==> config.mk <==
export PLATFORM = ihp-sg13g2
export DESIGN_NAME = sound_channel_bank_flat
export DESIGN_NICKNAME = d
export VERILOG_FILES = /design/src/rtl/sound_pkg.sv /design/src/rtl/sound_channel_bank_if.sv /design/src/rtl/sound_channel.sv /design/src/rtl/sound_channel_bank.sv /design/src/flat_wrapper.sv
export SDC_FILE = /design/constraint.sdc
export NUM_CORES = 1
export LEC_CHECK = 0
export BUFFER_PORTS_ARGS = -buffer_cell sg13g2_buf_2
export CAP_MARGIN = 20
export CORE_UTILIZATION = 33
export CTS_BUF_LIST = sg13g2_buf_4 sg13g2_buf_8 sg13g2_buf_16
export CTS_CLUSTER_SIZE = 7
export DETAILED_ROUTE_END_ITERATION = 6
export SYNTH_ARGS = -nofsm -noshare
export SYNTH_HDL_FRONTEND = slang
export SYNTH_SLANG_ARGS = --single-unit
export TNS_END_PERCENT = 10
==> constraint.sdc <==
create_clock -name clock -period 2.22 [get_ports clock]
set_input_delay 0.111 -clock clock [delete_from_list [all_inputs] [get_ports clock]]
set_output_delay 0.111 -clock clock [all_outputs]
set_load 0.02 [all_outputs]
==> src/rtl/sound_pkg.sv <==
// Shared register map and address decode for the tone channel bank.
package sound_pkg;

  localparam int CH_BITS = 4;

  typedef enum logic {
    REG_PERIOD   = 1'b0,
    REG_DURATION = 1'b1
  } reg_sel_e;

  typedef struct packed {
    logic [CH_BITS-1:0] ch;
    reg_sel_e           sel;
  } reg_addr_t;

  // Bit 0 picks the register, the bits above it pick the channel.
  function automatic reg_addr_t decode_addr(input logic [CH_BITS:0] addr);
    reg_addr_t d;
    d.ch  = addr[CH_BITS:1];
    d.sel = reg_sel_e'(addr[0]);
    return d;
  endfunction

endpackage

==> src/rtl/sound_channel_bank_if.sv <==
// CPU memory-mapped write/readback port of the tone channel bank.
interface sound_channel_bank_if #(
  parameter int NCH   = 4,
  parameter int DBITS = 32
) ();

  logic                  wr;
  logic [$clog2(NCH):0]  addr;
  logic [DBITS-1:0]      cpu_writedata;
  logic [DBITS-1:0]      cpu_readdata;

  modport master (output wr, output addr, output cpu_writedata, input cpu_readdata);
  modport slave  (input wr, input addr, input cpu_writedata, output cpu_readdata);

endinterface

==> src/rtl/sound_channel.sv <==
// One tone channel: period/duration registers, square-wave generator and
// note countdown driven by the shared duration tick.
module sound_channel #(
  parameter int PBITS   = 24,
  parameter int DURBITS = 16
) (
  input  logic               clock,
  input  logic               reset_n,
  input  logic               wr_period,
  input  logic               wr_duration,
  input  logic [PBITS-1:0]   period_data,
  input  logic [DURBITS-1:0] duration_data,
  input  logic               tick,
  output logic [PBITS-1:0]   period,
  output logic [DURBITS-1:0] remaining,
  output logic               tone,
  output logic               done,
  output logic               busy
);

  logic [PBITS-1:0] phase;
  logic             timed;
  logic             countdown;
  logic             expire;

  // A CPU write to this channel swallows the tick for this edge.
  assign countdown = tick && timed && !wr_period && !wr_duration;
  assign expire    = countdown && (remaining == DURBITS'(1));
  assign busy      = (period != '0);

  // NOTE: sequential state uses non-blocking assignments only, so every
  // register samples the pre-edge values and later lines may safely override
  // earlier ones (done defaults low, then pulses on expiry).
  always_ff @(posedge clock or negedge reset_n) begin
    if (!reset_n) begin
      period    <= '0;
      remaining <= '0;
      timed     <= 1'b0;
      phase     <= '0;
      tone      <= 1'b0;
      done      <= 1'b0;
    end else begin
      done <= 1'b0;

      if (wr_period) begin
        period <= period_data;
        phase  <= '0;
        tone   <= 1'b0;
      end else if (expire) begin
        period <= '0;
        phase  <= '0;
        tone   <= 1'b0;
        done   <= 1'b1;
      end else if (period == '0) begin
        phase <= '0;
        tone  <= 1'b0;
      end else if (phase == period - PBITS'(1)) begin
        phase <= '0;
        tone  <= ~tone;
      end else begin
        phase <= phase + PBITS'(1);
      end

      if (wr_duration) begin
        remaining <= duration_data;
        timed     <= (duration_data != '0);
      end else if (countdown) begin
        remaining <= remaining - DURBITS'(1);
        if (expire) timed <= 1'b0;
      end
    end
  end

endmodule

==> src/rtl/sound_channel_bank.sv <==
// Bank of NCH tone channels on the CPU write path, with a shared duration
// prescaler, register readback and a popcount mix of the tone outputs.
module sound_channel_bank
  import sound_pkg::*;
#(
  parameter int NCH      = 4,
  parameter int DBITS    = 32,
  parameter int PBITS    = 24,
  parameter int DURBITS  = 16,
  parameter int TICK_DIV = 100000
) (
  input  logic                       clock,
  input  logic                       reset_n,
  sound_channel_bank_if.slave        bus,
  output logic [NCH-1:0]             tone,
  output logic [NCH-1:0]             busy,
  output logic [NCH-1:0]             done,
  output logic [$clog2(NCH+1)-1:0]   mix_out
);

  localparam int CW = $clog2(TICK_DIV);
  localparam int MW = $clog2(NCH+1);

  logic [CW-1:0]      presc;
  logic               tick;
  reg_addr_t          dec;
  logic [PBITS-1:0]   period_q    [NCH];
  logic [DURBITS-1:0] remaining_q [NCH];
  logic               unused_wdata;

  assign tick = (presc == CW'(TICK_DIV - 1));

  always_ff @(posedge clock or negedge reset_n) begin
    if (!reset_n)  presc <= '0;
    else if (tick) presc <= '0;
    else           presc <= presc + CW'(1);
  end

  // Channel indices at or above NCH match no instance, so those writes drop.
  assign dec          = decode_addr((CH_BITS+1)'(bus.addr));
  assign unused_wdata = ^bus.cpu_writedata;

  for (genvar i = 0; i < NCH; i++) begin : g_ch
    logic hit;
    assign hit = bus.wr && (dec.ch == CH_BITS'(i));

    sound_channel #(
      .PBITS   (PBITS),
      .DURBITS (DURBITS)
    ) u_ch (
      .clock         (clock),
      .reset_n       (reset_n),
      .wr_period     (hit && (dec.sel == REG_PERIOD)),
      .wr_duration   (hit && (dec.sel == REG_DURATION)),
      .period_data   (bus.cpu_writedata[PBITS-1:0]),
      .duration_data (bus.cpu_writedata[DURBITS-1:0]),
      .tick          (tick),
      .period        (period_q[i]),
      .remaining     (remaining_q[i]),
      .tone          (tone[i]),
      .done          (done[i]),
      .busy          (busy[i])
    );
  end

  // NOTE: every always_comb output gets a default before any conditional
  // assignment; a path that leaves it unassigned would infer a latch.
  always_comb begin
    bus.cpu_readdata = '0;
    for (int i = 0; i < NCH; i++) begin
      if (dec.ch == CH_BITS'(i)) begin
        bus.cpu_readdata = (dec.sel == REG_PERIOD) ? DBITS'(period_q[i])
                                                   : DBITS'(remaining_q[i]);
      end
    end
  end

  always_comb begin
    mix_out = '0;
    for (int i = 0; i < NCH; i++) mix_out = mix_out + MW'(tone[i]);
  end

endmodule

==> src/flat_wrapper.sv <==
// flat-port wrapper written by rule: the top's interface ports become plain ports
module sound_channel_bank_flat import sound_pkg::*;
#(
  parameter int NCH      = 4,
  parameter int DBITS    = 32,
  parameter int PBITS    = 24,
  parameter int DURBITS  = 16,
  parameter int TICK_DIV = 100000
)
  (clock, reset_n, tone, busy, done, mix_out, bus_wr, bus_addr, bus_cpu_writedata, bus_cpu_readdata);
  sound_channel_bank_if #(.NCH(NCH), .DBITS(DBITS)) bus_i ();
  input  logic clock;
  input  logic reset_n;
  output logic [NCH-1:0] tone;
  output logic [NCH-1:0] busy;
  output logic [NCH-1:0] done;
  output logic [$clog2(NCH+1)-1:0] mix_out;
  input wire logic [$bits(bus_i.wr)-1:0] bus_wr;
  input wire logic [$bits(bus_i.addr)-1:0] bus_addr;
  input wire logic [$bits(bus_i.cpu_writedata)-1:0] bus_cpu_writedata;
  output wire logic [$bits(bus_i.cpu_readdata)-1:0] bus_cpu_readdata;
  assign bus_i.wr = bus_wr;
  assign bus_i.addr = bus_addr;
  assign bus_i.cpu_writedata = bus_cpu_writedata;
  assign bus_cpu_readdata = bus_i.cpu_readdata;
  sound_channel_bank #(.NCH(NCH), .DBITS(DBITS), .PBITS(PBITS), .DURBITS(DURBITS), .TICK_DIV(TICK_DIV)) u_core (.clock(clock), .reset_n(reset_n), .bus(bus_i), .tone(tone), .busy(busy), .done(done), .mix_out(mix_out));
endmodule
Word level (Yosys, flattened, before mapping):

Cells that the tools add are included.

* output and inout bits: 47
* flip-flop bits (word level): 285
* word-level logic and storage cells: 201
* ROM bits: 0
* RAM bits: 0
* latch bits: 0
* memories kept: 0
* bits of input ports: 38

* multiplexer cells: 77
* div/mod/pow operators: 0
* multipliers: 0
* eq/ne operators: 12
* bitwise operators: 5
* shifts and indexed selects: 0
* reduce and logical (&&, ||, !) cells: 66
* add/subtract/negate cells: 16
* order comparisons: 0

Operators by type and width (number)
* 2-to-1 mux 24 bit: 29
* 2-to-1 mux 16 bit: 8
* adder 24 x 1 -> 24 bit, second input constant: 4
* == test 24 bit: 4
* logical NOT 24 bit: 4
* 2-to-1 mux 32 bit: 3
* nonzero test 24 bit: 4
* subtractor 24 x 1 -> 24 bit, second input constant: 4
* == test 16 x 1 -> 1 bit, second input constant: 4
* subtractor 16 x 1 -> 16 bit, second input constant: 4
* 2-to-1 mux 1 bit: 36
* logical AND 1 bit: 28
* nonzero test 2 bit: 12
* adder 17 x 1 -> 17 bit, second input constant: 1
* == test 17 bit, second input constant: 1
* 2-to-1 mux 17 bit: 1
* nonzero test 16 bit: 1
* nonzero test 4 bit: 4
* logical NOT 1 bit: 8
* AND reduction 2 bit: 4
* adder 3 x 1 -> 3 bit: 2
* inverter 1 bit: 5
* == test 2 bit, second input constant: 2
* logical NOT 4 bit: 1
* other kinds (2): 2

Logic depth before layout (Yosys ltp):

Gate-level depths: netlist of the first run.

* word-level depth: 10
* depth in mapped cells: 15
* mapped depth without buffers: 8

Cells and area by module:

A second synthesis of the first run with hierarchy kept.

* cells, all modules: 2193
* area, all modules: 35451.0 um2

By module, submodules not included
* sound_channel: seq. area each 3282.2 um2, times used 4, area an instance 7910.6 um2, cells an instance 503
* sound_channel_bank: seq. area each 832.8 um2, times used 1, area an instance 3808.4 um2, cells an instance 181

Worst setup path after synthesis of the first run:

No wires, ideal clock.

* kind: register -> register
* start point: register u_core.g_ch[2].u_ch.phase[0]
* end point: register u_core.g_ch[2].u_ch.phase[17]
* setup slack: 415 ps
* data arrival time: 1675 ps
* path buffers: 6
* library setup time: 130 ps
* cell stages (with the launch flop): 15
* path through: dfrbpq_1 -> buf_4 -> and4_1 -> buf_2 -> and4_1 -> buf_1 -> and3_1 -> buf_2 -> and4_1 -> buf_1 -> and3_1 -> buf_2 -> nand4_1 -> xor2_1 -> nor3_1

* cells in the longest elaborated chain, start to end: 5
* elaborated cells between the ends (all ways): 6
* those cells by class: add/sub: 1; eq/ne: 1; mux: 4

RTL lines
* start: declaration: RTL line sound_channel.sv:21 `logic [PBITS-1:0] phase;`
* start signal: assignment: RTL line sound_channel.sv:61 `phase <= phase + PBITS'(1);`
* adder 24 x 1 -> 24 bit or == test 24 bit (tied branches): RTL line sound_channel.sv:61, sound_channel.sv:57
* 2-to-1 mux 24 bit (*): RTL line sound_channel.sv:57 `end else if (phase == period - PBITS'(1)) begin`
* 2-to-1 mux 24 bit (*): RTL line sound_channel.sv:54 `end else if (period == '0) begin`
* 2-to-1 mux 24 bit (*): RTL line sound_channel.sv:49 `end else if (expire) begin`
* 2-to-1 mux 24 bit (*): RTL line sound_channel.sv:45 `if (wr_period) begin`

Every way passes the cells marked *; elsewhere a longest branch is shown, timed or not.
A chain may end at the register's enable or synchronous reset.

Final worst setup path of the first run:

* start point: register u_core.g_ch[1].u_ch.period[6]
* end point: register u_core.g_ch[1].u_ch.phase[21]

* cells in the longest elaborated chain, start to end: 6
* elaborated cells between the ends (all ways): 7
* those cells by class: add/sub: 1; eq/ne: 1; mux: 4; reduce/logical: 1

RTL lines
* start: declaration: RTL line sound_channel.sv:14 `output logic [PBITS-1:0] period,`
* start signal: assignment: RTL line sound_channel.sv:46 `period <= period_data;`
* subtractor 24 x 1 -> 24 bit: RTL line sound_channel.sv:57
* == test 24 bit: RTL line sound_channel.sv:57
* 2-to-1 mux 24 bit: RTL line sound_channel.sv:57
* 2-to-1 mux 24 bit (*): RTL line sound_channel.sv:54
* 2-to-1 mux 24 bit (*): RTL line sound_channel.sv:49
* 2-to-1 mux 24 bit (*): RTL line sound_channel.sv:45
* end signal: assignment: RTL line sound_channel.sv:61
* end: declaration: RTL line sound_channel.sv:21

Marked as above.

==> impl_results.md, run 1 <==
* Status: completed
* Worst path max stage delay at 300 ps
* Layout cell share with drive strength beyond 1 at 0.0857
* Syn Inst Count at ~2300
* Seq pwr share at 0.516
* Worst-Skew Late Latency at 280 ps
* Commonest non-fill, non-tap cell in the layout: dfrbpq_1
* CTS sink count at approximately 290
* Area of the multi-input gates at 17300 um2
* Final period util at 0.921
* Initial DRC Count at around 1300
* Endpoint type of the worst setup path: flip-flop
* CTS tree: done
* Sequential cell area at between 10000 and 15000 um2
* Post-route ant nets at 0
* Crit Path Class: reg -> reg
* Ys Warns at 1
* IR drop worst, VDD at approximately 0.0068 V
* Sw Share at 0.231
* Routed WL at around 76 mm
* Largest family of logic cells by synthesized area: simple AND/OR/NAND/NOR gates
* Metal4 wire len at ~4.1 mm
* Setup crit start kind: flip-flop
* Hold Slack at 56.5 ps
* Slowest cell on crit path: nand3_1
* Chip height at 363 um
* RD Place Congestion at 0.472
* Root buffer cell: buf_16
* Commonest non-fill, non-tap cells in the layout: 285 x dfrbpq_1, 193 x buf_1, 167 x nand2_1, 152 x nor2_1, 149 x nand3_1
* Pwr Total at roughly 17 mW
* Metal3 wire length at 32.1 mm
* Final WS setup at approximately 180 ps
* Crit path time final at between 2000 and 2500 ps
* XOR/XNOR Fraction of Synth Area at 0.0902
* Worst Path Required at roughly 2400 ps
* Ordered list of cells on the worst path: nor3_1 -> nand3_1 -> or3_1 -> a22oi_1 -> and4_1 -> nand4_1 -> nand2_1 -> buf_1 -> nor2_1
* FP Rows at 86
* # setup viols final at 0
* Peak Freq at about 500 MHz
* Combinational share of power at 0.155
* Clock buffer count from CTS at 50
* Gr busiest metal: Metal2
* Cell Area, Synth at about 35000 um2
* GR Util Metal2 at 0.189
* Total track usage at 0.0740
* Initial antenna violation count at 0
* Largest net degree at the start of global routing at 9
* Number of well taps at 0
* HP Class: in -> reg
* Psw at 3.85 mW
* Number of global-route vias before repair at around 15000
* Area Overhead vs Synth at 3.97%
* Fin. Hold Viols at 0
* #FFs+latches synth at between 200 and 300
* Metal4 Usage GRT at 0.00337
* Pins over their fanout limit at 0
* Hpwl dp at roughly 60 mm
* Ant. Diodes at 0
* Num ports at between 80 and 90
* Layout Nets at 2307
* Die area at roughly 130000 um2
* PD cells at approximately 450 nW/um2
* Grt ovf at 0
* Routed vias at between 15000 and 20000
* # fillers at 6743
* Drt first pass iters at 5
* Arrival @ worst endpoint at about 2200 ps
* Layout Skew at 6.47 ps
* DR DRC count at 0
* DRT Metal2 WL at 40.1 mm
* Pre-CTS setup slack at between 80 and 90 ps
* Ys flop type: dfrbpq_1
* Worst-path clk slew at approximately 20 ps
* H-tree levels at 3
* Wire length of the first global-routing pass at about 110 mm
* Clock Power Share at 0.329
* Slew margin rel. at 0.824
* Metal3 Usage GRT at 0.112
* Yosys cell types at 37
* Max FO, Critical Path at 8
* Internal Power at roughly 13 mW
* Starting Density at 0.333
* Core area at approximately 110000 um2
* Die width at ~360 um
* Simple-gate area share of the yosys netlist at 0.265
* Sequential-to-total area share from yosys stat at 0.394
* Reg2Reg Setup Slack at around 180 ps
* Post-synthesis compound-gate area fraction at 0.0730
* Leakage at 4550 nW
* Slew @ Worst Pin at between 400 and 500 ps
* # port buffers at between 60 and 70
* Pins Over Slew Limit at 0
* Vias per inst at around 7
* Average size of a mapped cell at about 15 um2
* DR WL/cell at 33.6 um
* Mux cell area share after synthesis at 0.0600
* MaxCap Viol Count at 0
* Bufs on Longest Clock Path at 3
-- registers in the layout, summed over array words and instances, names as in the netlist --
signal and count:
u_core.g_ch.u_ch.done 4, u_core.g_ch.u_ch.period 96, u_core.g_ch.u_ch.tone 4, u_core.g_ch.u_ch.timed 4, u_core.presc 17, u_core.g_ch.u_ch.remaining 64, u_core.g_ch.u_ch.phase 96
-- power by group through the flow --
| stage | Clock, mW | Sequential [mW] | Combinational [mW] |
|---|---|---|---|
| 2_1_floorplan | 0 | 8.07 | 2.50 |
| 3_3_place_gp | 0 | 8.61 | 2.45 |
| 3_5_place_dp | 0 | 8.64 | 2.53 |
| 4_1_cts | 5.49 | 8.59 | 2.55 |
| 5_1_grt | 5.70 | 8.68 | 2.81 |
| 6_report | 5.48 | 8.60 | 2.58 |
-- final timing paths --
check / depth (start not counted) / endpoint / from
worst max-delay path: 9 / u_core.g_ch[1].u_ch.phase[21]$_DFF_PN0_ / u_core.g_ch[1].u_ch.period[6]$_DFFE_PN0P_
worst min-delay path: 3 / u_core.g_ch[1].u_ch.period[17]$_DFFE_PN0P_ / bus_cpu_writedata[17]
worst max register to register: 9 / u_core.g_ch[1].u_ch.phase[21]$_DFF_PN0_ / u_core.g_ch[1].u_ch.period[6]$_DFFE_PN0P_
worst min register to register: 1 / u_core.presc[14]$_DFF_PN0_ / u_core.presc[14]$_DFF_PN0_
max in group asynchronous: 5 / u_core.presc[13]$_DFF_PN0_ / reset_n
min in group asynchronous: 2 / u_core.g_ch[0].u_ch.phase[18]$_DFF_PN0_ / reset_n
-- synthesized netlist by cell type (2+ instances only) --
cell type,count,share of area
mux2_1,33,0.017
and4_1,36,0.015
buf_8,10,0.0067
nand3b_1,27,0.0097
and3_1,15,0.0054
buf_4,42,0.017
xor2_1,92,0.038
nor2_2,2,0.00061
mux4_1,40,0.043
inv_1,92,0.014
nand4_1,59,0.018
nand2b_1,36,0.0092
a21oi_1,63,0.016
a21o_1,10,0.0036
o21ai_1,140,0.036
buf_2,67,0.017
dfrbpq_1,285,0.39
buf_1,277,0.057
or4_1,12,0.0049
or2_1,28,0.0072
nor3_2,25,0.012
and2_1,37,0.0095
buf_16,4,0.0051
a22oi_1,34,0.010
a221oi_1,17,0.0070
nor4_1,57,0.018
or3_1,19,0.0068
nand2_1,167,0.034
nor3_1,95,0.024
xnor2_1,128,0.052
nand3_1,149,0.038
nor2b_1,53,0.014
nor2_1,152,0.031
nor4_2,13,0.0080
-- cells by family after synthesis --
logic type / count (synthesis)
and+or+nand+nor: 983
buffers and inverters: 493
other: 1
xor gates and xnor gates: 220
AOI/OAI and AO/OA: 264
DFF: 285
muxes: 73
-- worst max-delay path, delay by kind of cell (launching register included) --
kind | cells | cell delay (ps)
simple gates | 7 | 1430
flops | 1 | 200
buf+inv | 1 | 190
compound gates | 1 | 90
-- layout make-up --
type                    instances  share of cell area
clock buffers                  57              0.0702
multi-input cells            1540               0.470
inverters                      93              0.0138
flip-flops and latches        285               0.379
clock inverters                 1            0.000197
repair buffers                291              0.0647
tie cells                       8             0.00158
-- metrics by stage --
| stage | area [um2] | TNS (ps) | std cells | utilization |
|---|---|---|---|---|
| final | 36800 | 0 | 2275 | 0.346 |
| after global routing | 36800 | -6.15 | 2275 | 0.346 |
| after CTS | 36700 | 0 | 2271 | 0.346 |
| after detailed placement | 34100 | 0 | 2207 | 0.320 |
| after global placement | 34100 | 0 | 2207 | 0.320 |
| after floorplan | 35500 | 0 | 2326 | - |
-- layer usage --
metal / vias to the layer above / part of all wire
Metal1: 7962 / -
Metal2: 7481 / 0.53
Metal3: 578 / 0.42
Metal4: 12 / 0.054
Metal5: - / 0.00043
-- timing repair --
action / 4_1_cts / 5_1_grt
hold endpoints to repair: 7 / 0
hold buffers: 6 / 0
resized for setup: 0 / 7
setup endpoints to repair: 0 / 54
setup buffers: 0 / 4
(Power assumes the default switching activity.)
==> run 2, diff against run 1 <==
--- a/config.mk
+++ b/config.mk
@@ -5,12 +5,13 @@
 export SDC_FILE = /design/constraint.sdc
 export NUM_CORES = 1
 export LEC_CHECK = 0
-export BUFFER_PORTS_ARGS = -buffer_cell sg13g2_buf_2
 export CAP_MARGIN = 20
 export CORE_UTILIZATION = 33
 export CTS_BUF_LIST = sg13g2_buf_4 sg13g2_buf_8 sg13g2_buf_16
 export CTS_CLUSTER_SIZE = 7
 export DETAILED_ROUTE_END_ITERATION = 6
+export DONT_BUFFER_PORTS = 1
+export PLACE_DENSITY = 0.58
 export SYNTH_ARGS = -nofsm -noshare
 export SYNTH_HDL_FRONTEND = slang
 export SYNTH_SLANG_ARGS = --single-unit
==> impl_results.md, run 2 (synthesized netlist as in run 1, its figures left out) <==
* Status: completed
* Peak Freq at approximately 480 MHz
* Clock buffer count from CTS at 50
* Slew margin rel. at 0.778
* Pins over their fanout limit at 0
* Number of well taps at 0
* Fin. Hold Viols at 0
* Largest regs: u_core.g_ch.u_ch.period: 96 flops, u_core.g_ch.u_ch.phase: 96 flops, u_core.g_ch.u_ch.remaining: 64 flops
* Setup_tns at 0 ps
* Final period util at 0.939
* Post-route ant nets at 0
* # port buffers at 0
* Setup crit start kind: flip-flop
* Layout cell share with drive strength beyond 1 at 0.0556
* Crit Path Class: reg -> reg
* Area Overhead vs Synth at 2.29%
* Bufs on Longest Clock Path at 3
* Routed WL at 80.2 mm
* Slew @ Worst Pin at ~560 ps
* Leakage at approximately 4600 nW
* RD Place Congestion at around 0.46
* Total track usage at 0.0785
* Die width at approximately 360 um
* Die area at 131000 um2
* CTS tree: done
* # setup viols final at 0
* Chip height at between 300 and 400 um
* Drt first pass iters at 5
* MaxCap Viol Count at 0
* Worst reg2reg startpoint: u_core.g_ch[3].u_ch.period[1]$_DFFE_PN0P_
* Endpoint type of the worst setup path: flip-flop
* Max FO, Critical Path at 8
* Ordered list of cells on the worst path: nor4_2 -> nand4_1 -> or3_1 -> a221oi_1 -> and3_1 -> nand4_1 -> nor4_2 -> buf_2 -> buf_2 -> nor3_1
* FP Rows at between 80 and 90
* Routed vias at approximately 16000
* Layout Nets at between 2000 and 2500
* Root buffer cell: buf_16
* Core area at around 110000 um2
* Worst Path Required at ~2400 ps
* Hpwl dp at slightly below 60 mm
* Worst-Skew Late Latency at between 200 and 300 ps
* Grt ovf at 0
* Num ports at 85
* Number of global-route vias before repair at between 15000 and 20000
* Vias per inst at 7.25
* H-tree levels at 3
* Initial DRC Count at around 1300
* IR drop worst, VDD at slightly above 0.007 V
* Wire length of the first global-routing pass at about 120 mm
* Worst r2r path cells at 10
* Unrepaired setup endpoints after global routing: true
* Arrival @ worst endpoint at between 2000 and 2500 ps
* Worst path max stage delay at around 240 ps
* Starting Density at 0.333
* Worst-path clk slew at 20 ps
* Layout Skew at ~8.4 ps
* Slowest cell on crit path: nor4_2
* Commonest non-fill, non-tap cell in the layout: dfrbpq_1
* DR WL/cell at ~37 um
* Commonest non-fill, non-tap cells in the layout: 285 x dfrbpq_1, 167 x nand2_1, 152 x buf_1, 151 x nor2_1, 149 x nand3_1
* Finished Layout Cells at approximately 2200
* CTS sink count at between 200 and 300
* HP Class: in -> async
* Largest net degree at the start of global routing at about 290
* Placed cell count at approximately 2100
* Pins Over Slew Limit at 0
* R2R Path End: u_core.g_ch[3].u_ch.phase[1]$_DFF_PN0_
* DR DRC count at 0
* Reg2Reg Setup Slack at approximately 130 ps
* Crit path time final at 2090 ps
* PD cells at around 460 nW/um2
* Initial antenna violation count at 5
[run 2: layout make-up]
cell class                      count  area, um2
Tie cell                            8       58.1
Antenna cell                        3       16.3
Sequential cell                   285      14000
Clock inverter                      1       7.26
Inverter                           93        508
Multi-Input combinational cell   1540      17300
Clock buffer                       57       2590
Timing Repair Buffer              194       1750
Fill cell                        6815      70000
[run 2: where the power goes]
group	internal (mW)	switching, mW
Clock	3.73	1.75
Combinational	1.14	1.33
Sequential	7.90	0.661
Total	12.8	3.74
[run 2: routing by layer]
metal / up-vias / GRT usage / wire length [um]
Metal3: 492 / 0.121 / 34600
Metal5: - / 0 / 69
Metal4: 12 / 0.00407 / 3720
Metal1: 7758 / - / -
Metal2: 7558 / 0.197 / 41800
[run 2: worst max-delay path by stage]
stage                                              startpoint                                      end  slack (ps)  depth (start not counted)
global placement    u_core.g_ch[0].u_ch.period[9]$_DFFE_PN0P_  u_core.g_ch[0].u_ch.phase[22]$_DFF_PN0_          -6                         10
CTS                 u_core.g_ch[0].u_ch.period[9]$_DFFE_PN0P_   u_core.g_ch[0].u_ch.phase[4]$_DFF_PN0_          20                         11
finish              u_core.g_ch[3].u_ch.period[1]$_DFFE_PN0P_   u_core.g_ch[3].u_ch.phase[1]$_DFF_PN0_         130                         10
detailed placement  u_core.g_ch[0].u_ch.period[9]$_DFFE_PN0P_   u_core.g_ch[0].u_ch.phase[0]$_DFF_PN0_         -20                         10
global route        u_core.g_ch[0].u_ch.period[9]$_DFFE_PN0P_   u_core.g_ch[0].u_ch.phase[4]$_DFF_PN0_         -20                         11
floorplan              u_core.g_ch[2].u_ch.phase[0]$_DFF_PN0_  u_core.g_ch[2].u_ch.phase[17]$_DFF_PN0_         410                         14
[run 2: metrics by stage]
step | hold slack, ps | cell area (um2) | worst slack [ps] | power [mW] | util
floorplan | 207 | 35500 | 415 | 10.6 | -
global placement | 216 | 33000 | -6.23 | 10.9 | 0.311
detailed placement | 219 | 33000 | -24.2 | 11.0 | 0.311
CTS | 11.0 | 36100 | 18.1 | 16.5 | 0.340
global route | 14.7 | 36200 | -20.3 | 17.1 | 0.341
finish | 12.7 | 36200 | 135 | 16.5 | 0.341
[run 2: critical path, delay by kind of cell, from the launching register on]
kind / cells / cell delay (ps)
flip-flops: 1 / 230
AO/OA/AOI/OAI: 1 / 220
AND/OR/NAND/NOR: 7 / 1200
buffers and inverters: 2 / 310
[run 2: repair_timing]
item                       in CTS  in global routing
resized for setup               0                  8
hold endpoints to repair      144                  0
setup buffers                   1                  6
setup endpoints to repair      22                 67
cloned                          0                  0
hold buffers                   27                  0
pin swaps                       1                 10
